<file path="src/rtl/muldiv_pkg.sv">
`timescale 1ns/1ps
// Shared types and operation-decoding helpers for the RV32M multiply/divide unit.
package muldiv_pkg;

  typedef enum logic [2:0] {
    MUL    = 3'b000,
    MULH   = 3'b001,
    MULHSU = 3'b010,
    MULHU  = 3'b011,
    DIV    = 3'b100,
    DIVU   = 3'b101,
    REM    = 3'b110,
    REMU   = 3'b111
  } md_op_e;

  typedef enum logic [1:0] {
    IDLE = 2'b00,
    CALC = 2'b01,
    DONE = 2'b10
  } md_state_e;

  function automatic logic is_div(input md_op_e op);
    return (op inside {DIV, DIVU, REM, REMU});
  endfunction

  function automatic logic is_rem(input md_op_e op);
    return (op inside {REM, REMU});
  endfunction

  function automatic logic a_signed(input md_op_e op);
    return (op inside {MULH, MULHSU, DIV, REM});
  endfunction

  function automatic logic b_signed(input md_op_e op);
    return (op inside {MULH, DIV, REM});
  endfunction

endpackage

</file>
<file path="src/rtl/muldiv_special_detect.sv">
`timescale 1ns/1ps
// Flags divide-by-zero and signed division overflow and supplies the
// architecturally defined result so those cases skip the iterative datapath.
module muldiv_special_detect import muldiv_pkg::*; #(
  parameter int XLEN = 32
) (
  input  md_op_e          op,
  input  logic [XLEN-1:0] src_a,
  input  logic [XLEN-1:0] src_b,
  output logic            is_special,
  output logic [XLEN-1:0] special_result
);

  logic div_zero_s;
  logic overflow_s;

  assign div_zero_s = is_div(op) && (src_b == {XLEN{1'b0}});
  assign overflow_s = is_div(op) && a_signed(op)
                      && (src_a == {1'b1, {(XLEN-1){1'b0}}})
                      && (src_b == {XLEN{1'b1}});
  assign is_special = div_zero_s || overflow_s;

  // Select the fixed result for whichever special case fired.
  always_comb begin
    special_result = {XLEN{1'b0}};
    if (div_zero_s) begin
      special_result = is_rem(op) ? src_a : {XLEN{1'b1}};
    end else if (overflow_s) begin
      special_result = is_rem(op) ? {XLEN{1'b0}} : src_a;
    end else begin
      special_result = {XLEN{1'b0}};
    end
  end

endmodule

</file>
<file path="src/rtl/muldiv_unit.sv">
`timescale 1ns/1ps
// Iterative RV32M multiply/divide unit: shift-add multiply and restoring divide,
// one bit per cycle, with a valid/ready request side and a held result.
module muldiv_unit import muldiv_pkg::*; #(
  parameter int XLEN = 32
) (
  input  logic            i_CLK,
  input  logic            i_RST,
  input  logic            i_Valid,
  output logic            o_Ready,
  input  logic [2:0]      i_MDCtrl,
  input  logic [XLEN-1:0] i_SrcA,
  input  logic [XLEN-1:0] i_SrcB,
  input  logic            i_Flush,
  output logic            o_Valid,
  input  logic            i_Ready,
  output logic [XLEN-1:0] o_Result,
  output logic            o_Zero
);

  localparam int CNT_W = $clog2(XLEN);

  md_state_e        state_r;
  md_op_e           op_r;
  md_op_e           in_op_s;
  logic [CNT_W-1:0] cnt_r;
  logic             neg_r;
  // hi/lo form the product accumulator for multiplies and the
  // remainder/quotient pair for divides; opb holds multiplicand or divisor.
  logic [XLEN-1:0]  hi_r;
  logic [XLEN-1:0]  lo_r;
  logic [XLEN-1:0]  opb_r;

  logic             sign_a_s;
  logic             sign_b_s;
  logic [XLEN-1:0]  mag_a_s;
  logic [XLEN-1:0]  mag_b_s;
  logic             special_s;
  logic [XLEN-1:0]  special_res_s;

  logic [XLEN:0]    mul_sum_s;
  logic [XLEN:0]    div_shift_s;
  logic [XLEN-1:0]  div_sub_s;
  logic             div_ge_s;
  logic [XLEN-1:0]  hi_nxt_s;
  logic [XLEN-1:0]  lo_nxt_s;
  logic [2*XLEN-1:0] prod_fix_s;
  logic [XLEN-1:0]  quo_fix_s;
  logic [XLEN-1:0]  rem_fix_s;
  logic [XLEN-1:0]  calc_res_s;

  assign in_op_s  = md_op_e'(i_MDCtrl);
  assign sign_a_s = a_signed(in_op_s) && i_SrcA[XLEN-1];
  assign sign_b_s = b_signed(in_op_s) && i_SrcB[XLEN-1];
  // The most-negative value's magnitude 2^(XLEN-1) is exact as an unsigned XLEN-bit value.
  assign mag_a_s  = sign_a_s ? -i_SrcA : i_SrcA;
  assign mag_b_s  = sign_b_s ? -i_SrcB : i_SrcB;

  muldiv_special_detect #(.XLEN(XLEN)) u_special (
    .op             (in_op_s),
    .src_a          (i_SrcA),
    .src_b          (i_SrcB),
    .is_special     (special_s),
    .special_result (special_res_s)
  );

  assign mul_sum_s   = {1'b0, hi_r} + (lo_r[0] ? {1'b0, opb_r} : {(XLEN+1){1'b0}});
  assign div_shift_s = {hi_r, lo_r[XLEN-1]};
  assign div_ge_s    = (div_shift_s >= {1'b0, opb_r});
  assign div_sub_s   = div_shift_s[XLEN-1:0] - opb_r;

  // One iteration of either shift-add multiply or restoring divide.
  always_comb begin
    hi_nxt_s = hi_r;
    lo_nxt_s = lo_r;
    if (is_div(op_r)) begin
      if (div_ge_s) begin
        hi_nxt_s = div_sub_s;
        lo_nxt_s = {lo_r[XLEN-2:0], 1'b1};
      end else begin
        hi_nxt_s = div_shift_s[XLEN-1:0];
        lo_nxt_s = {lo_r[XLEN-2:0], 1'b0};
      end
    end else begin
      hi_nxt_s = mul_sum_s[XLEN:1];
      lo_nxt_s = {mul_sum_s[0], lo_r[XLEN-1:1]};
    end
  end

  assign prod_fix_s = neg_r ? -{hi_nxt_s, lo_nxt_s} : {hi_nxt_s, lo_nxt_s};
  assign quo_fix_s  = neg_r ? -lo_nxt_s : lo_nxt_s;
  assign rem_fix_s  = neg_r ? -hi_nxt_s : hi_nxt_s;

  // Pick the sign-corrected result field for the latched operation.
  always_comb begin
    calc_res_s = {XLEN{1'b0}};
    case (op_r)
      MUL:                 calc_res_s = prod_fix_s[XLEN-1:0];
      MULH, MULHSU, MULHU: calc_res_s = prod_fix_s[2*XLEN-1:XLEN];
      DIV, DIVU:           calc_res_s = quo_fix_s;
      REM, REMU:           calc_res_s = rem_fix_s;
      default:             calc_res_s = {XLEN{1'b0}};
    endcase
  end

  // Control FSM, datapath registers and registered handshake/result outputs.
  always_ff @(posedge i_CLK or posedge i_RST) begin
    if (i_RST) begin
      state_r  <= IDLE;
      op_r     <= MUL;
      cnt_r    <= {CNT_W{1'b0}};
      neg_r    <= 1'b0;
      hi_r     <= {XLEN{1'b0}};
      lo_r     <= {XLEN{1'b0}};
      opb_r    <= {XLEN{1'b0}};
      o_Ready  <= 1'b1;
      o_Valid  <= 1'b0;
      o_Result <= {XLEN{1'b0}};
      o_Zero   <= 1'b0;
    end else begin
      case (state_r)
        IDLE: begin
          if (i_Flush) begin
            o_Ready <= 1'b1;
          end else if (i_Valid) begin
            op_r    <= in_op_s;
            o_Ready <= 1'b0;
            if (special_s) begin
              o_Result <= special_res_s;
              o_Zero   <= (special_res_s == {XLEN{1'b0}});
              o_Valid  <= 1'b1;
              state_r  <= DONE;
            end else begin
              cnt_r   <= CNT_W'(XLEN-1);
              hi_r    <= {XLEN{1'b0}};
              lo_r    <= is_div(in_op_s) ? mag_a_s : mag_b_s;
              opb_r   <= is_div(in_op_s) ? mag_b_s : mag_a_s;
              neg_r   <= is_rem(in_op_s) ? sign_a_s : (sign_a_s ^ sign_b_s);
              state_r <= CALC;
            end
          end else begin
            o_Ready <= 1'b1;
          end
        end
        CALC: begin
          if (i_Flush) begin
            o_Ready <= 1'b1;
            state_r <= IDLE;
          end else begin
            hi_r <= hi_nxt_s;
            lo_r <= lo_nxt_s;
            if (cnt_r == {CNT_W{1'b0}}) begin
              o_Result <= calc_res_s;
              o_Zero   <= (calc_res_s == {XLEN{1'b0}});
              o_Valid  <= 1'b1;
              state_r  <= DONE;
            end else begin
              cnt_r <= cnt_r - CNT_W'(1);
            end
          end
        end
        DONE: begin
          if (i_Flush || i_Ready) begin
            o_Valid <= 1'b0;
            o_Ready <= 1'b1;
            state_r <= IDLE;
          end else begin
            o_Valid <= 1'b1;
          end
        end
        default: begin
          o_Valid <= 1'b0;
          o_Ready <= 1'b1;
          state_r <= IDLE;
        end
      endcase
    end
  end

endmodule

</file>
<file path="config.mk">
export PLATFORM = asap7
export DESIGN_NAME = muldiv_unit
export DESIGN_NICKNAME = d
export VERILOG_FILES = /design/src/rtl/muldiv_pkg.sv /design/src/rtl/muldiv_special_detect.sv /design/src/rtl/muldiv_unit.sv
export SDC_FILE = /design/constraint.sdc
export NUM_CORES = 1
export LEC_CHECK = 0
export ABC_AREA = 1
export BUFFER_PORTS_ARGS = -buffer_cell BUFx2_ASAP7_75t_R
export CAP_MARGIN = 10
export CORE_UTILIZATION = 39
export CORNER = BC
export DETAILED_ROUTE_END_ITERATION = 12
export GPL_ROUTABILITY_DRIVEN = 1
export SYNTH_ARGS = -nofsm -noshare
export SYNTH_HDL_FRONTEND = slang
export SYNTH_SLANG_ARGS = --single-unit
</file>
<file path="constraint.sdc">
# times in ps, capacitances in fF
create_clock -name i_CLK -period 500 [get_ports i_CLK]
set_input_delay 75 -clock i_CLK [delete_from_list [all_inputs] [get_ports i_CLK]]
set_output_delay 75 -clock i_CLK [all_outputs]
set_load 10 [all_outputs]
</file>
<file path="asap7_excerpts/config.mk">
# Excerpt of asap7/config.mk
# The design's config.mk overrides what is set with ?=.
export DONT_USE_CELLS          = *x1p*_ASAP7* *xp*_ASAP7*
export DONT_USE_CELLS          += SDF* ICG*
export PLACE_DENSITY ?= 0.60
export MIN_ROUTING_LAYER       ?= M2
export MIN_CLK_ROUTING_LAYER   ?= M4
export MAX_ROUTING_LAYER       ?= M7
</file>
<file path="asap7_excerpts/tech.lef">
# Excerpt of asap7/lef/asap7_tech_1x_201209.lef
LAYER M2
  TYPE ROUTING ;
  DIRECTION HORIZONTAL ;
  WIDTH 0.018 ;
  PITCH 0.045 0.036 ;
END M2
LAYER M3
  TYPE ROUTING ;
  DIRECTION VERTICAL ;
  PITCH 0.036 ;
  WIDTH 0.018 ;
END M3
LAYER M4
  TYPE ROUTING ;
  DIRECTION HORIZONTAL ;
  PITCH 0.048 ;
  WIDTH 0.024 ;
END M4
LAYER M5
  TYPE ROUTING ;
  DIRECTION VERTICAL ;
  PITCH 0.048 ;
  WIDTH 0.024 ;
END M5
LAYER M6
  TYPE ROUTING ;
  DIRECTION HORIZONTAL ;
  PITCH 0.064 ;
  WIDTH 0.032 ;
END M6
LAYER M7
  TYPE ROUTING ;
  DIRECTION VERTICAL ;
  PITCH 0.064 ;
  WIDTH 0.032 ;
  TYPE ROUTING ;
  DIRECTION VERTICAL ;
END M7
# Excerpt of asap7/lef/asap7sc7p5t_28_R_1x_220121a.lef
SITE asap7sc7p5t
  CLASS CORE ;
  SIZE 0.054 BY 0.270 ;
END asap7sc7p5t
</file>
<file path="asap7_excerpts/setRC.tcl">
# Excerpt of asap7/setRC.tcl
# kohm/um and fF/um, for estimates until the routed wires are extracted.
set_layer_rc -layer M2 -resistance 4.62311E-02 -capacitance 1.84542E-01
set_layer_rc -layer M3 -resistance 3.63251E-02 -capacitance 1.53955E-01
set_layer_rc -layer M4 -resistance 2.03083E-02 -capacitance 1.89434E-01
set_layer_rc -layer M5 -resistance 1.93005E-02 -capacitance 1.71593E-01
set_layer_rc -layer M6 -resistance 1.18619E-02 -capacitance 1.76146E-01
set_layer_rc -layer M7 -resistance 1.25311E-02 -capacitance 1.47030E-01
set_wire_rc -signal -resistance 3.23151E-02 -capacitance 1.73323E-01
set_wire_rc -clock -resistance 5.13971E-02 -capacitance 1.44549E-01
</file>
<file path="asap7_excerpts/cells.lib">
/* Excerpt of the cell library that the flow read, with its values unchanged. It holds, for a
   selection of cell families, the type with the most instances after synthesis (run 1). Some cells
   of the worst setup path after layout (run 1) are included. Delay tables are given for some arcs
   of that path, cut to the rows and columns near its slews and loads. Units and nominal conditions,
   the same in each file, are given once. Other cells, attributes and tables are omitted. */
/* asap7/lib/NLDM/asap7sc7p5t_AO_RVT_FF_nldm_211120.lib.gz */
library (asap7sc7p5t_AO_RVT_FF_nldm_211120) {
  delay_model : table_lookup;
  capacitive_load_unit (1,ff);
  leakage_power_unit : "1pW";
  time_unit : "1ps";
  voltage_unit : "1V";
  nom_temperature : 0;
  nom_voltage : 0.77;
  operating_conditions (PVT_0P77V_0C) {
    process : 1;
    temperature : 0;
    voltage : 0.77;
  }
  lu_table_template (delay_template_7x7_x1) {
    variable_1 : input_net_transition;
    variable_2 : total_output_net_capacitance;
  }
  cell (AOI21x1_ASAP7_75t_R) {
    area : 0.11664;
    pin (Y) {
      direction : output;
      function : "(!A1 * !B) + (!A2 * !B)";
      max_capacitance : 23.04;
      timing () {
        related_pin : "A1";
        timing_sense : negative_unate;
        timing_type : combinational;
        cell_fall (delay_template_7x7_x1) {
          index_1 ("10, 20");
          index_2 ("0.72, 1.44");
          values ( \
            "7.69023, 9.24866", \
            "9.59539, 11.6772" \
          );
        }
      }
    }
    pin (A1) {
      direction : input;
      capacitance : 1.23979;
    }
    pin (A2) {
      direction : input;
      capacitance : 1.08977;
    }
    pin (B) {
      direction : input;
      capacitance : 1.24162;
    }
  }
}
/* asap7/lib/NLDM/asap7sc7p5t_INVBUF_RVT_FF_nldm_220122.lib.gz */
library (asap7sc7p5t_INVBUF_RVT_FF_nldm_211120) {
  lu_table_template (delay_template_7x7_x1) {
    variable_1 : input_net_transition;
    variable_2 : total_output_net_capacitance;
  }
  cell (BUFx6f_ASAP7_75t_R) {
    area : 0.1458;
    pin (Y) {
      direction : output;
      function : "A";
      max_capacitance : 184.32;
      timing () {
        related_pin : "A";
        timing_sense : positive_unate;
        timing_type : combinational;
        cell_rise (delay_template_7x7_x1) {
          index_1 ("20, 40, 80");
          index_2 ("11.52, 23.04");
          values ( \
            "19.9247, 25.3504", \
            "23.5191, 28.9429", \
            "28.2278, 33.6601" \
          );
        }
      }
    }
    pin (A) {
      direction : input;
      capacitance : 1.33316;
    }
  }
  cell (INVx1_ASAP7_75t_R) {
    area : 0.04374;
    leakage_power () {
      value : 32.6162;
    }
    pin (Y) {
      direction : output;
      function : "!A";
      max_capacitance : 46.08;
    }
    pin (A) {
      direction : input;
      capacitance : 0.683716;
    }
  }
  cell (INVx2_ASAP7_75t_R) {
    area : 0.05832;
    pin (Y) {
      direction : output;
      function : "!A";
      max_capacitance : 92.16;
      timing () {
        related_pin : "A";
        timing_sense : negative_unate;
        timing_type : combinational;
        cell_rise (delay_template_7x7_x1) {
          index_1 ("5, 10, 20");
          index_2 ("2.88, 5.76, 11.52");
          values ( \
            "6.83512, 10.7036, 18.2808", \
            "8.52927, 12.3304, 19.9639", \
            "11.2629, 15.8389, 23.4689" \
          );
        }
      }
    }
    pin (A) {
      direction : input;
      capacitance : 1.32045;
    }
  }
}
/* asap7/lib/NLDM/asap7sc7p5t_OA_RVT_FF_nldm_211120.lib.gz */
library (asap7sc7p5t_OA_RVT_FF_nldm_211120) {
  lu_table_template (delay_template_7x7_x1) {
    variable_1 : input_net_transition;
    variable_2 : total_output_net_capacitance;
  }
  cell (OAI21x1_ASAP7_75t_R) {
    area : 0.11664;
    pin (Y) {
      direction : output;
      function : "(!A1 * !A2) + (!B)";
      max_capacitance : 46.08;
      timing () {
        related_pin : "A1";
        timing_sense : negative_unate;
        timing_type : combinational;
        cell_rise (delay_template_7x7_x1) {
          index_1 ("10, 20");
          index_2 ("1.44, 2.88");
          values ( \
            "11.0154, 14.7337", \
            "13.9745, 17.9575" \
          );
        }
      }
    }
    pin (A1) {
      direction : input;
      capacitance : 1.23921;
    }
    pin (A2) {
      direction : input;
      capacitance : 1.07892;
    }
    pin (B) {
      direction : input;
      capacitance : 1.37889;
    }
  }
}
/* asap7/lib/NLDM/asap7sc7p5t_SIMPLE_RVT_FF_nldm_211120.lib.gz */
library (asap7sc7p5t_SIMPLE_RVT_FF_nldm_250407) {
  lu_table_template (delay_template_7x7) {
    variable_1 : input_net_transition;
    variable_2 : total_output_net_capacitance;
  }
  cell (NAND2x1_ASAP7_75t_R) {
    area : 0.08748;
    cell_leakage_power : 73.0228;
    leakage_power () {
      value : 73.0228;
    }
    pin (Y) {
      direction : output;
      function : "(!A) + (!B)";
      max_capacitance : 46.08;
    }
    pin (A) {
      direction : input;
      capacitance : 1.07898;
    }
    pin (B) {
      direction : input;
      capacitance : 1.08055;
    }
  }
  cell (NAND3x1_ASAP7_75t_R) {
    area : 0.16038;
    pin (Y) {
      direction : output;
      function : "(!A) + (!B) + (!C)";
      max_capacitance : 46.08;
      timing () {
        related_pin : "C";
        timing_sense : negative_unate;
        timing_type : combinational;
        cell_rise (delay_template_7x7) {
          index_1 ("10, 20, 40");
          index_2 ("0.72, 1.44");
          values ( \
            "12.5021, 14.5585", \
            "15.8824, 17.9823", \
            "21.3146, 23.981" \
          );
        }
      }
    }
    pin (A) {
      direction : input;
      capacitance : 1.42068;
    }
    pin (B) {
      direction : input;
      capacitance : 1.38196;
    }
    pin (C) {
      direction : input;
      capacitance : 1.33341;
    }
  }
  cell (NOR2x1_ASAP7_75t_R) {
    area : 0.08748;
    cell_leakage_power : 45.8729;
    leakage_power () {
      value : 45.8729;
    }
    pin (Y) {
      direction : output;
      function : "(!A * !B)";
      max_capacitance : 46.08;
    }
    pin (A) {
      direction : input;
      capacitance : 1.08944;
    }
    pin (B) {
      direction : input;
      capacitance : 1.10419;
    }
  }
  cell (NOR2x2_ASAP7_75t_R) {
    area : 0.1458;
    pin (Y) {
      direction : output;
      function : "(!A * !B)";
      max_capacitance : 92.16;
      timing () {
        related_pin : "A";
        timing_sense : negative_unate;
        timing_type : combinational;
        cell_fall (delay_template_7x7) {
          index_1 ("20, 40");
          index_2 ("2.88, 5.76");
          values ( \
            "13.02, 16.8879", \
            "16.8085, 21.8272" \
          );
        }
      }
    }
    pin (A) {
      direction : input;
      capacitance : 2.10831;
    }
    pin (B) {
      direction : input;
      capacitance : 2.22658;
    }
  }
}
/* asap7/lib/NLDM/asap7sc7p5t_SEQ_RVT_FF_nldm_220123.lib */
library (asap7sc7p5t_SEQ_RVT_FF_nldm_220123) {
  lu_table_template (delay_template_7x7) {
    variable_1 : input_net_transition;
    variable_2 : total_output_net_capacitance;
  }
  cell (DFFASRHQNx1_ASAP7_75t_R) {
    area : 0.37908;
    pin (QN) {
      direction : output;
      function : "IQN";
      max_capacitance : 46.08;
      timing () {
        related_pin : "CLK";
        timing_sense : non_unate;
        timing_type : rising_edge;
        cell_rise (delay_template_7x7) {
          index_1 ("5, 10, 20");
          index_2 ("5.76, 11.52, 23.04");
          values ( \
            "55.9834, 72.4464, 103.23", \
            "57.5094, 74.0094, 104.727", \
            "60.2201, 76.7139, 107.432" \
          );
        }
      }
    }
    pin (CLK) {
      direction : input;
      capacitance : 0.503152;
    }
    pin (D) {
      direction : input;
      capacitance : 0.623429;
    }
    pin (RESETN) {
      direction : input;
      capacitance : 0.802909;
    }
    pin (SETN) {
      direction : input;
      capacitance : 1.16446;
    }
    ff (IQN,IQNN) {
      clear : "!SETN";
      clocked_on : "CLK";
      next_state : "!D";
      preset : "!RESETN";
    }
  }
}
</file>
; After elaboration in Yosys (flattened, before gate mapping)
; Cells that the tools add are included.
[classes]
addsub = 8
order_cmp = 1
n_eq_ne = 27
n_mux = 65
bitwise = 3
n_reduce_logical = 31
[op_table]
columns = cell, count
row1 = $mux 32, 27
row2 = $pmux 32 s2, 3
row3 = $neg 32->32, 4
row4 = $pmux 32 s4, 1
row5 = $logic_not 32->1, 3
row6 = $eq 32x32->1 const B, 2
row7 = $mux 64, 1
row8 = $neg 64->64, 1
row9 = $add 32x32->33, 1
row10 = $ge 33x32->1, 1
row11 = $sub 32x32->32, 1
row12 = $mux 5, 5
row13 = $eq 3x3->1 const B, 8
row14 = $ne 2x2->1 const B, 9
row15 = $mux 1, 17
row16 = $mux 2, 6
row17 = $reduce_and 6->1, 2
row18 = $reduce_bool 4->1, 3
row19 = $pmux 5 s2, 1
row20 = $reduce_and 5->1, 2
row21 = $eq 3x2->1 const B, 3
row22 = $reduce_and 4->1, 2
row23 = $eq 3x1->1 const B, 2
row24 = $logic_and 1x1->1, 6
row25 = 19 further kinds, 24
[totals]
reg_bits = 142
input_bits = 72

; Longest topological paths before layout
; Gate-level depths: netlist (run 1).
[depth]
depth_word = 12
ltp_mapped = 30

; Modules after synthesis
; A second synthesis (run 1) with hierarchy kept.
[unflattened]
hier_cells = 3195
hier_area_um2 = 355.023
[by_module_without_submodules]
columns = mod, n_inst, cells_per_inst, area_per_inst_um2
row1 = muldiv_unit, 1, 3025, 332.905
row2 = muldiv_special_detect, 1, 170, 22.118

; Least setup slack after synthesis (run 1)
; No wires, ideal clock.
[synth_path]
kind = register -> register
from = register lo_r[0]
to = register o_Zero
setup_time_ps = 15.4
arrival_time_ps = 475.0
slack_ps = 9.6
stages_incl_launch_ff = 27
n_path_buf = 2
synth_period_minus_slack_ps = 490.4
path_cell_list = DFFASRHQNx1 > BUFx6f > BUFx3 > NOR2x1 > NAND2x2 > FAx1 > AOI211x1 > NOR2x1 > NAND2x1 > NAND2x1 > AOI21x1 > XOR2x2 > NOR2x1 > AOI21x1 > NAND2x1 > NOR2x1 > NAND2x2 > OAI21x1 > NAND2x1 > OR2x2 > AOI21x1 > AOI21x1 > AOI21x1 > NAND2x1 > NOR3x1 > AOI21x1 > OAI21x1
[synth_via]
elab_chain_cells = 10
word_cells_on_any_way = 15
[synth_rtl]
columns = element, line
row1 = start: declaration, muldiv_unit.sv:31  ; logic [XLEN-1:0] lo_r;
row2 = start signal: assignment, muldiv_unit.sv:114  ; lo_r <= {XLEN{1'b0}};
row3 = start signal: assignment, muldiv_unit.sv:136  ; lo_r <= is_div(in_op_s) ? mag_a_s : mag_b_s;
row4 = start signal: assignment, muldiv_unit.sv:151  ; lo_r <= lo_nxt_s;
row5 = $mux 32, muldiv_unit.sv:67  ; assign mul_sum_s = {1'b0, hi_r} + (lo_r[0] ? {1'b0, opb_r} : {(XLEN+1){1'b0}});
row6 = $add 32x32->33, muldiv_unit.sv:67
row7 = $mux 32, muldiv_unit.sv:76  ; if (is_div(op_r)) begin
row8 = $neg 64->64 (tied with other cells), muldiv_unit.sv:90  ; assign prod_fix_s = neg_r ? -{hi_nxt_s, lo_nxt_s} : {hi_nxt_s, lo_nxt_s};
row9 = $mux 64 (tied with other cells), muldiv_unit.sv:90
row10 = $pmux 32 s4 *, muldiv_unit.sv:97  ; case (op_r)
row11 = $logic_not 32->1 *, muldiv_unit.sv:154  ; o_Zero <= (calc_res_s == {XLEN{1'b0}});
row12 = $mux 1 *, muldiv_unit.sv:152  ; if (cnt_r == {CNT_W{1'b0}}) begin
row13 = $mux 1 *, muldiv_unit.sv:146  ; if (i_Flush) begin
row14 = $pmux 1 s2 *, muldiv_unit.sv:121  ; case (state_r)
row15 = end signal: assignment, muldiv_unit.sv:130  ; o_Zero <= (special_res_s == {XLEN{1'b0}});
row16 = end signal: assignment, muldiv_unit.sv:154
row17 = end: declaration, muldiv_unit.sv:18  ; output logic o_Zero
; Every way passes the cells marked *; elsewhere a longest branch is shown, timed or not. The select of a mux whose other input is x is not followed.
; A chain may end at the register's enable or synchronous reset.

; Final worst setup path (run 1)
[layout_path]
from = register opb_r[15]
to = register o_Zero
[layout_via]
elab_chain_cells = 10
word_cells_on_any_way = 19
[layout_rtl]
columns = element, line
row1 = start: declaration, muldiv_unit.sv:32  ; logic [XLEN-1:0] opb_r;
row2 = start signal: assignment, muldiv_unit.sv:115  ; opb_r <= {XLEN{1'b0}};
row3 = start signal: assignment, muldiv_unit.sv:137  ; opb_r <= is_div(in_op_s) ? mag_b_s : mag_a_s;
row4 = $mux 32 (tied with other cells), muldiv_unit.sv:67
row5 = $add 32x32->33 (tied with other cells), muldiv_unit.sv:67
row6 = $mux 32, muldiv_unit.sv:76
row7 = $neg 64->64 (tied with other cells), muldiv_unit.sv:90
row8 = $mux 64 (tied with other cells), muldiv_unit.sv:90
row9 = $pmux 32 s4 *, muldiv_unit.sv:97
row10 = $logic_not 32->1 *, muldiv_unit.sv:154
row11 = $mux 1 *, muldiv_unit.sv:152
row12 = $mux 1 *, muldiv_unit.sv:146
row13 = $pmux 1 s2 *, muldiv_unit.sv:121
; Marks and branches as above.

; The excerpt's cells in the synthesized netlist (run 1)
[synth_cell_usage]
columns = cell_type, count, total_area_um2
row1 = INVx1, 436, 19.071
row2 = NOR2x1, 391, 34.205
row3 = NAND2x1, 375, 32.805
row4 = AOI21x1, 278, 32.426
row5 = OAI21x1, 277, 32.309
row6 = DFFASRHQNx1, 142, 53.829
row7 = NAND3x1, 49, 7.859
row8 = NOR2x2, 21, 3.062
row9 = INVx2, 18, 1.050
row10 = BUFx6f, 15, 2.187
row11 = types not in the excerpt (37), 1113, 123.245
row12 = total, 3115, 342.047

; Worst setup path after layout (run 1), arc by arc
; Loads are pin plus wire capacitance. Wire resistance can move a delay away from a plain table lookup.
[layout_path_start]
kind = register -> register
launch_clk_at_ps = 65.7
[layout_arcs]
columns = cell_type, pins, edge_in_out, input_wire_delay_ps, input_slew_ps, load_fF, cell_delay_ps
row1 = DFFASRHQNx1, CLK -> QN, rise -> rise, 0.0, 13.1, 6.49, 59.6
row2 = XNOR2x2, A -> Y, rise -> fall, 2.2, 50.3, 5.37, 38.5
row3 = NAND2x2, A -> Y, fall -> rise, 0.6, 19.7, 4.91, 17.4
row4 = NOR2x2, A -> Y, rise -> fall, 0.3, 23.2, 4.42, 15.6
row5 = INVx2, A -> Y, fall -> rise, 0.4, 18.7, 3.72, 12.1
row6 = NOR2x2, B -> Y, rise -> fall, 0.3, 15.8, 3.49, 11.2
row7 = NAND3x1, C -> Y, fall -> rise, 0.5, 16.3, 1.15, 15.9
row8 = NAND2x1, B -> Y, rise -> fall, 0.1, 17.9, 3.26, 13.8
row9 = AOI21x1, B -> Y, fall -> rise, 0.6, 20.0, 4.32, 21.3
row10 = BUFx6f, A -> Y, rise -> rise, 0.5, 32.0, 18.18, 22.7
row11 = NAND2x1, B -> Y, rise -> fall, 5.4, 29.3, 1.31, 10.5
row12 = AOI21x1, A1 -> Y, fall -> rise, 0.1, 13.7, 6.90, 23.9
row13 = [... 3 more ...], -, -, -, -, -, -
row14 = NAND2x1, B -> Y, rise -> fall, 0.1, 6.2, 3.58, 11.0
row15 = OAI21x1, A2 -> Y, fall -> rise, 0.9, 21.3, 5.29, 23.1
row16 = NOR2x1, B -> Y, rise -> fall, 0.5, 37.5, 1.41, 13.9
row17 = OAI21x1, A1 -> Y, fall -> rise, 0.1, 15.9, 1.47, 12.8
row18 = OAI21x1, B -> Y, rise -> fall, 0.1, 18.8, 1.66, 11.9
row19 = AOI21x1, A2 -> Y, fall -> rise, 0.3, 14.5, 2.57, 14.6
row20 = NAND2x1, B -> Y, rise -> fall, 0.2, 30.1, 1.22, 10.2
row21 = NOR2x1, B -> Y, fall -> rise, 0.1, 13.3, 1.13, 9.2
row22 = NAND2x1, B -> Y, rise -> fall, 0.1, 12.0, 1.65, 8.8
row23 = NOR3x1, B -> Y, fall -> rise, 0.3, 11.7, 1.28, 11.3
row24 = AOI21x1, A1 -> Y, rise -> fall, 0.1, 15.1, 1.14, 9.7
row25 = OAI21x1, A2 -> Y, fall -> rise, 0.1, 11.6, 0.93, 9.6
[layout_capture]
arrival_time_ps = 540.8
required_ps = 545.9
slack_ps = 5.0

==> impl_metrics.toml, run 1 <==
[synthesis]
synth_async_sr_flop_share = 1.00
yosys_warnings = 1
ys_ff_latch = 142
synth_cells = 3115
synth_top_area_share = 0.157
synth.avg_cell_area_um2 = 0.110
synth_cell_types = 47
synthTopCellsByArea = "DFFASRHQNx1 16%, NOR2x1 10%, NAND2x1 9.6%"
synth_top_area_cell = "DFFASRHQNx1"
syn-cell-area_um2 = 342
synth-seq-area-share = 0.157
synth-main-ff-cell = "DFFASRHQNx1"

[worst_setup_path]
ff2ff_setup_slack_ps = 5
crit_path_max_incr_delay_ps = 60
cp_slowest_cell = "DFFASRHQNx1"
crit_arrival_ps = 541
r2r-end = "o_Zero$_DFFE_PP0P_"
path_class = "flip-flop to flip-flop"
rr_startpoint = "opb_r[15]$_DFFE_PP0P_"
cp-start-kind = "flip-flop"
crit_required_ps = 546
cpMostUsedCell = "NAND2x1"
crit_path_end_kind = "flip-flop"
crit_family = "simple AND/OR/NAND/NOR gates"
cp_num_buf_inv = 3
crit_fanout = 13
cp-startpoint = "opb_r[15]$_DFFE_PP0P_"
reg2regPathDepth = 26

[timing]
finalSetupViolCount = 0
fin_crit_ps = 495
max_freq_mhz = 2020
tightest_slew_ps = 208
fin_setup_tns_ps = 0
hold_viol_final = 0
fin_crit_sh = 0.990
slew_headroom = 0.350
slew_violations = 0
skew_ps = 7.83

[floorplanning]
io_pins = 107
rows = 109
dieHeight_um = 31.6
core_area_um2 = 869
dieArea_um2 = 999
start_util = 0.393
die_w_um = 31.6

[cells_and_area]
final_util = 0.450
fin_nets = 3608
fin_area_um2 = 391
antenna_cells = 0
layout_common_cells = "425 x INVx1, 378 x NOR2x1, 362 x NAND2x1, 278 x AOI21x1, 277 x OAI21x1"
syn_to_final_growth_pct = 14.3
final_common_cell = "INVx1"
drive_above_1_share = 0.296
final_cells = 3820

[place]
finalWeightedCongestion = 0.652
post_dp_cell_area_um2 = 365
hpwl_um = 9230
io_buffers = 106
place_inst = 3633

[pwr]
seqPwrFrac = 0.089
p_clk_frac = 0.061
p_total_mw = 9.95
swShare = 0.565
ir_worst_vdd_mv = 8.03
p_switching_mw = 5.62
pwr-share-comb = 0.850
leakage_nw = 243
pwr_density_cell_nw_per_um2 = 25400
p_int_mw = 4.33

[flow_run]
max-cap-violations = 0

[cts]
clk_path_buf_depth = 2
cts_max_level = 4
cts_root_buffer = "BUFx8"
cts_buffers = 17
cts_tree = "built"
clk_latency_ps = 66
clk_pin_slew_ps = 13
cts_sinks = 142
postCtsHoldBufs = 0

[global_routing]
grt_pass1_wl_um = 15600
grt_max_degree = 76
overflow = 0
grt_pass1_vias = 24792
grt_use_total = 0.131

[detailed_routing]
avgViaCountPerCell = 7.67
wl_m2_um = 4070
wl_m4_um = 1370
top_layer = "M7"
drt_wl_total_um = 11100
vias = 29309
drc = 0
drtIter0Drc = 454
ant_nets = 0
routedWlPerCell_um = 2.91
drtPass1Iterations = 4
wl_m3_um = 5440

[status]
status = "completed"

[worst_hold_path]
min_path_type = "input pin to async pin"
## logic make-up (layout without fill, tap and decap cells)
logic type | Yosys count | count (layout) | synth area share
adder cells (fa/ha/maj) | 2 | 2 | 0.00119
AO/OA/AOI/OAI | 1009 | 1009 | 0.328
XOR/XNOR | 190 | 190 | 0.0896
flip-flops | 142 | 142 | 0.157
AND/OR/NAND/NOR | 1176 | 1176 | 0.329
buffers and inverters | 595 | 886 | 0.0944
other | 1 | 142 | 0.000128
## power groups by stage
stage	Sequential, mW	Combinational, mW	Clock [mW]
after floorplan	0.854	6.58	0
after global placement	0.948	7.72	0
after detailed placement	0.949	7.73	0
after CTS	0.925	7.81	0.605
after global routing	0.898	8.69	0.623
final	0.889	8.46	0.602
## what timing repair did
item,4_1_cts,5_1_grt
setup endpoints to repair,1,9
setup buffers,21,134
pin swaps,0,90
gates resized for setup,2,41
cloned,0,0
## state kept, by name (all words and copies together) (netlist names)
| register | flops |
|---|---|
| hi_r | 32 |
| lo_r | 32 |
| o_Result | 32 |
| opb_r | 32 |
| cnt_r | 5 |
| op_r | 3 |
| state_r | 2 |
| neg_r | 1 |
| o_Ready | 1 |
| o_Valid | 1 |
| o_Zero | 1 |
## layer usage
metal,GRT usage,up-vias
M3,0.265,1951
M2,0.306,16410
M7,0.000501,-
M6,0.000124,2
M5,0.0204,2
M1,-,10809
M4,0.0414,135
## through the flow
| step | hold WS, ps | setup WS, ps |
|---|---|---|
| after floorplan | 36.9 | 9.59 |
| after global placement | 38.2 | 5.21 |
| final | 19.4 | 5.04 |
| after global routing | 17.7 | -2.61 |
| after CTS | 25.5 | 0.451 |
| after detailed placement | 38.5 | 1.80 |
## area by class of cell
class / count / area (µm²)
Clock buffer: 17 / 5.31
Clock inverter: 15 / 4.11
Fill cell: 4822 / 478
Inverter: 455 / 20.4
Multi-Input combinational cell: 2377 / 258
Sequential cell: 142 / 53.8
Tap cell: 273 / 7.96
Tie cell: 142 / 6.21
Timing Repair Buffer: 399 / 35.8
## cell usage after synthesis, types with 2 or more instances
cell type / number
OR4x1: 10
BUFx5: 3
OR2x2: 19
XOR2x2: 145
INVx2: 18
OA22x2: 10
BUFx4f: 6
NOR2x1: 391
BUFx3: 25
OA21x2: 139
XOR2x1: 7
OR5x1: 5
OA211x2: 10
FAx1: 2
AND4x1: 15
NAND2x1: 375
DFFASRHQNx1: 142
XNOR2x1: 5
BUFx2: 90
AOI211x1: 5
NOR2x2: 21
AND2x2: 144
NOR3x1: 24
NAND2x2: 31
AO22x1: 38
INVx1: 436
OR3x1: 8
AO32x1: 5
AOI22x1: 26
OR3x2: 2
BUFx6f: 15
OAI21x1: 277
AND2x4: 2
AND3x1: 68
OAI22x1: 15
AND5x1: 10
XNOR2x2: 33
AOI21x1: 278
NAND3x1: 49
AO21x1: 203
AO221x1: 2
## worst max path at each step
| stage | endpoint | slack [ps] | depth (start not counted) |
|---|---|---|---|
| 2_1_floorplan | o_Zero$_DFFE_PP0P_ | 10 | 26 |
| 3_3_place_gp | o_Zero$_DFFE_PP0P_ | 5 | 26 |
| 3_5_place_dp | o_Zero$_DFFE_PP0P_ | 2 | 26 |
| 4_1_cts | o_Zero$_DFFE_PP0P_ | 0.5 | 25 |
| 5_1_grt | o_Zero$_DFFE_PP0P_ | -3 | 28 |
| 6_report | o_Zero$_DFFE_PP0P_ | 5 | 26 |
(Power assumes the default switching activity.)
==> inputs of run 2 (changes only) <==
Settings changed: CELL_PAD_IN_SITES_DETAIL_PLACEMENT from default to 2, CELL_PAD_IN_SITES_GLOBAL_PLACEMENT from default to 2, CORE_UTILIZATION 39 to 37, PLACE_DENSITY_LB_ADDON from default to 0.1.
==> impl_metrics.toml, run 2 (same netlist as run 1, synthesis figures left out) <==
[global_routing]
busiest_layer = "M3"
overflow = 0
grt_use_m4 = 0.0253
grt_use_total = 0.150
m3_usage = 0.340
grt_pass1_vias = 27163
grt_max_degree = 79
use_m2 = 0.332
grt_pass1_wl_um = 18400

[place]
place_ws_ps = -18.4
finalWeightedCongestion = 0.633
hpwl_um = 11200
io_buffers = 106

[detailed_routing]
drtIter0Drc = 422
drt_wl_total_um = 13600
ant_nets = 0
drtPass1Iterations = 6
vias = 30362
drc = 0
avgViaCountPerCell = 7.87
routedWlPerCell_um = 3.53

[timing]
fin_crit_sh = 0.987
setup_ws_ps = 6.33
hold_ws_ps = 18.8
fin_crit_ps = 494
skew_ps = 8.47
hold_viol_final = 0
slew_headroom = 0.273
slew_violations = 0
finalSetupViolCount = 0
fin_setup_tns_ps = 0
tightest_slew_ps = 233
max_freq_mhz = 2030

[cts]
cts_root_buffer = "BUFx8"
cts_tree = "built"
cts_sinks = 142
clk_pin_slew_ps = 13
postCtsHoldBufs = 0
clk_path_buf_depth = 2
clk_latency_ps = 66
cts_buffers = 17
cts_max_level = 4

[flow_run]
max-cap-violations = 0

[cells_and_area]
drive_above_1_share = 0.311
fill_cells = 6274
syn_to_final_growth_pct = 15.3
fin_nets = 3641
final_util = 0.430
antenna_cells = 0
final_common_cell = "INVx1"
layout_common_cells = "423 x INVx1, 360 x NAND2x1, 354 x NOR2x1, 289 x BUFx3, 278 x AOI21x1"

[worst_setup_path]
crit_fanout = 6
cp-start-kind = "flip-flop"
crit_path_end_kind = "flip-flop"
path_class = "flip-flop to flip-flop"
crit_required_ps = 549
crit_arrival_ps = 543

[floorplanning]
dieHeight_um = 32.4
core_area_um2 = 918
start_util = 0.373
io_pins = 107
dieArea_um2 = 1050
die_w_um = 32.4
rows = 112

[pwr]
p_total_mw = 10.4
leakage_nw = 248
ir_worst_vdd_mv = 5.95
pwr_density_cell_nw_per_um2 = 26400

[worst_hold_path]
min_path_type = "input pin to async pin"

[status]
status = "completed"
## run 2: cell count changes in the layout (fill, tap and decap cells not counted), moves of 5 or more
cell / previous run / this run
BUFx3: 256 / 289
NOR2x2: 34 / 58
CKINVDCx6p67: 7 / 1
NOR2x1: 378 / 354
INVx5: 2 / 7
## run 2: path summary, 6_finish.rpt
kind,startpoint,to,slack (ps),cells past startpoint
worst max-delay path,opb_r[29]$_DFFE_PP0P_,o_Zero$_DFFE_PP0P_,6,26
worst min-delay path,i_RST,o_Valid$_DFFE_PP0P_,19,2
worst max register to register,opb_r[29]$_DFFE_PP0P_,o_Zero$_DFFE_PP0P_,6,26
worst min register to register,o_Result[16]$_DFFE_PP0P_,o_Result[16]$_DFFE_PP0P_,39,1
max in group asynchronous,i_RST,opb_r[18]$_DFFE_PP0P_,347,3
min in group i_CLK,i_MDCtrl[0],op_r[0]$_DFFE_PP0P_,31,2
## run 2: power by group
part	leakage [nW]	total (mW)	internal, mW	switching, mW
Sequential	16.3	0.896	0.695	0.201
Clock	6.54	0.582	0.336	0.247
Combinational	225	8.93	3.47	5.46
## run 2: stage by stage
step	cell area [µm²]	cells
final	394	3860
after global placement	366	3655
after floorplan	348	3256
after CTS	376	3703
after global routing	394	3860
after detailed placement	366	3655
## run 2: critical path, stage by stage, from the launching register on
cell and delay, ps:
DFFASRHQNx1 55, XOR2x2 34, NOR2x1 15, NAND2x1 17
INVx1 11, NAND3x1 23, NOR2x2 18, INVx2 9
OAI21x1 13, BUFx6f 19, BUFx6f 16, AOI21x1 12
AOI21x1 25, NAND2x2 22, OAI21x1 18, NAND3x2 27
INVx1 11, NAND2x1 12, XOR2x1 20, NOR2x1 13
NOR2x1 14, NAND2x1 9, NOR2x1 11, NAND2x1 9
NOR3x1 11, AOI21x1 10, OAI21x1 9
## run 2: what timing repair did
item	CTS	global route
pin swaps	1	115
endpoints found under the setup margin	5	12
setup buffers	17	154
gates cloned	0	3
resized for setup	6	80
## run 2: final cells by class
class	instances	area, µm²	area share
Clock buffer	18	5.48	0.0139
Inverter	455	20.4	0.0518
Sequential cell	142	53.8	0.137
Tie cell	142	6.21	0.0158
Clock inverter	13	1.92	0.00488
Multi-Input combinational cell	2377	259	0.658
Timing Repair Buffer	432	38.8	0.0984
Tap cell	281	8.19	0.0208
## run 2: metal layers
| metal | wire length (µm) | share of wire | vias up |
|---|---|---|---|
| M1 | - | - | 10873 |
| M2 | 5110 | 0.38 | 17914 |
| M3 | 7270 | 0.53 | 1426 |
| M4 | 917 | 0.067 | 145 |
| M5 | 310 | 0.023 | 2 |
| M6 | 0 | 0 | 2 |
| M7 | 6 | 0.00044 | - |
==> inputs of run 3 (changes only) <==
Settings changed: SETUP_SLACK_MARGIN from default to 20.0.
==> impl_metrics.toml, run 3 (same netlist as run 1, synthesis figures left out) <==
[worst_setup_path]
cp-start-kind = "flip-flop"
cp_num_cells = 27
crit_arrival_ps = 551
crit_path_end_kind = "flip-flop"
reg2regPathDepth = 27
crit_path_max_incr_delay_ps = 56
cp_num_buf_inv = 3
crit_fanout = 6
path_class = "flip-flop to flip-flop"
crit_required_ps = 548
cp_slowest_cell = "DFFASRHQNx1"
crit_family = "simple AND/OR/NAND/NOR gates"

[cells_and_area]
antenna_cells = 0
final_common_cell = "INVx1"
syn_to_final_growth_pct = 15.7
drive_above_1_share = 0.316
final_util = 0.431
final_cells = 3880
fin_nets = 3660
layout_common_cells = "419 x INVx1, 362 x NOR2x1, 351 x NAND2x1, 310 x BUFx3, 278 x AOI21x1"
fin_area_um2 = 396

[detailed_routing]
drtPass1Iterations = 4
drt_wl_total_um = 13400
drtIter0Drc = 416
ant_nets = 0
vias = 30044
drc = 0
routedWlPerCell_um = 3.45
avgViaCountPerCell = 7.74

[timing]
hold_viol_final = 0
fin_crit_ps = 502
slew_headroom = 0.175
fin_crit_sh = 1.00
setup_ws_ps = -2.14
rsz0062_at_grt = "true"
skew_ps = 6.88
hold_ws_ps = 15.1
max_freq_mhz = 1990
tightest_slew_ps = 264
finalSetupViolCount = 1
slew_violations = 0

[place]
place_inst = 3700
post_dp_cell_area_um2 = 371
io_buffers = 106
place_ws_ps = -5.57
hpwl_um = 11100
finalWeightedCongestion = 0.627

[cts]
postCtsHoldBufs = 0
clk_path_buf_depth = 2
cts_max_level = 4
clk_pin_slew_ps = 12
cts_buffers = 17
cts_sinks = 142
cts_tree = "built"
clk_latency_ps = 64
cts_root_buffer = "BUFx8"

[global_routing]
overflow = 0
m3_usage = 0.346
grt_max_degree = 94
grt_pass1_vias = 27627
grt_use_m4 = 0.0246
busiest_layer = "M3"
grt_use_total = 0.150
grt_pass1_wl_um = 18500
use_m2 = 0.323

[floorplanning]
io_pins = 107
dieHeight_um = 32.4
core_area_um2 = 918
dieArea_um2 = 1050
start_util = 0.373
rows = 112
die_w_um = 32.4

[pwr]
pwr_density_cell_nw_per_um2 = 26200
ir_worst_vdd_mv = 6.60
leakage_nw = 250

[status]
violations = "negative setup slack"
status = "finished with violations"

[flow_run]
max-cap-violations = 0

[worst_hold_path]
min_path_type = "input pin to async pin"
run 3: changes by cell type in the layout (fill, tap and decap cells not counted), moves of 4 or more:
cell / change
BUFx3: +21
NAND2x1: -9
NAND2x2: +9
NOR2x1: +8
NOR2x2: -8
INVx2: +5
INVx1: -4
run 3: worst reg2reg max path, stage delays in order, from the launching register on:
cell and delay, ps:
DFFASRHQNx1 56, BUFx6f 25, NOR2x2 13, NAND2x2 12, FAx1 25, AOI211x1 21, NOR2x1 23, BUFx3 20
AOI21x1 11, OAI21x1 18, BUFx3 21, AOI21x1 13, AOI21x1 13, NAND2x1 12, OAI21x1 16, NOR2x1 24
NAND2x1 19, OAI21x1 17, NAND2x1 24, OR2x2 21, NOR2x1 9, OAI21x1 12, NAND2x1 12, AOI21x1 12
NAND2x1 9, NOR3x1 12, AOI21x1 9, OAI21x1 9
run 3: repair_timing:
| action | in CTS | in global routing |
|---|---|---|
| gates resized for setup | 21 | 61 |
| setup endpoints to repair | 12 | 19 |
| setup buffers | 42 | 104 |
| pin swaps | 19 | 86 |
| cloned | 0 | 2 |
run 3: stage by stage:
step	power, mW	TNS, ps
5_1_grt	10.7	-38.2
6_report	10.4	-2.14
4_1_cts	9.89	0
3_5_place_dp	9.11	-5.57
2_1_floorplan	7.43	0
3_3_place_gp	9.04	-5.50
run 3: layer usage:
layer	vias up	part of all wire	wire, µm
M7	-	0	0
M6	0	0	0
M5	0	0.018	246
M4	100	0.064	855
M3	1323	0.55	7310
M2	17711	0.37	4970
M1	10910	-	-
run 3: final cells by class:
cell class	instances	area [µm²]
clock buffers	20	5.85
clock inverters	12	1.82
fillers	6376	522
inverters	455	20.5
multi-input cells	2377	259
flip-flops and latches	142	53.8
well taps	281	8.19
tie cells	142	6.21
repair buffers	451	40.0
run 3: power breakdown:
| part | total [mW] | internal [mW] | switching (mW) |
|---|---|---|---|
| Combinational | 8.89 | 3.46 | 5.42 |
| Sequential | 0.905 | 0.695 | 0.210 |
| Clock | 0.594 | 0.353 | 0.241 |
run 3: path summary, 6_finish.rpt:
| path | start | end | slack, ps |
|---|---|---|---|
| max | lo_r[0]$_DFFE_PP0P_ | o_Zero$_DFFE_PP0P_ | -2 |
| min | i_RST | o_Valid$_DFFE_PP0P_ | 15 |
| max reg2reg | lo_r[0]$_DFFE_PP0P_ | o_Zero$_DFFE_PP0P_ | -2 |
| min reg2reg | o_Result[16]$_DFFE_PP0P_ | o_Result[16]$_DFFE_PP0P_ | 39 |
| max in group asynchronous | i_RST | o_Result[30]$_DFFE_PP0P_ | 364 |
| min in group i_CLK | i_MDCtrl[0] | op_r[0]$_DFFE_PP0P_ | 33 |
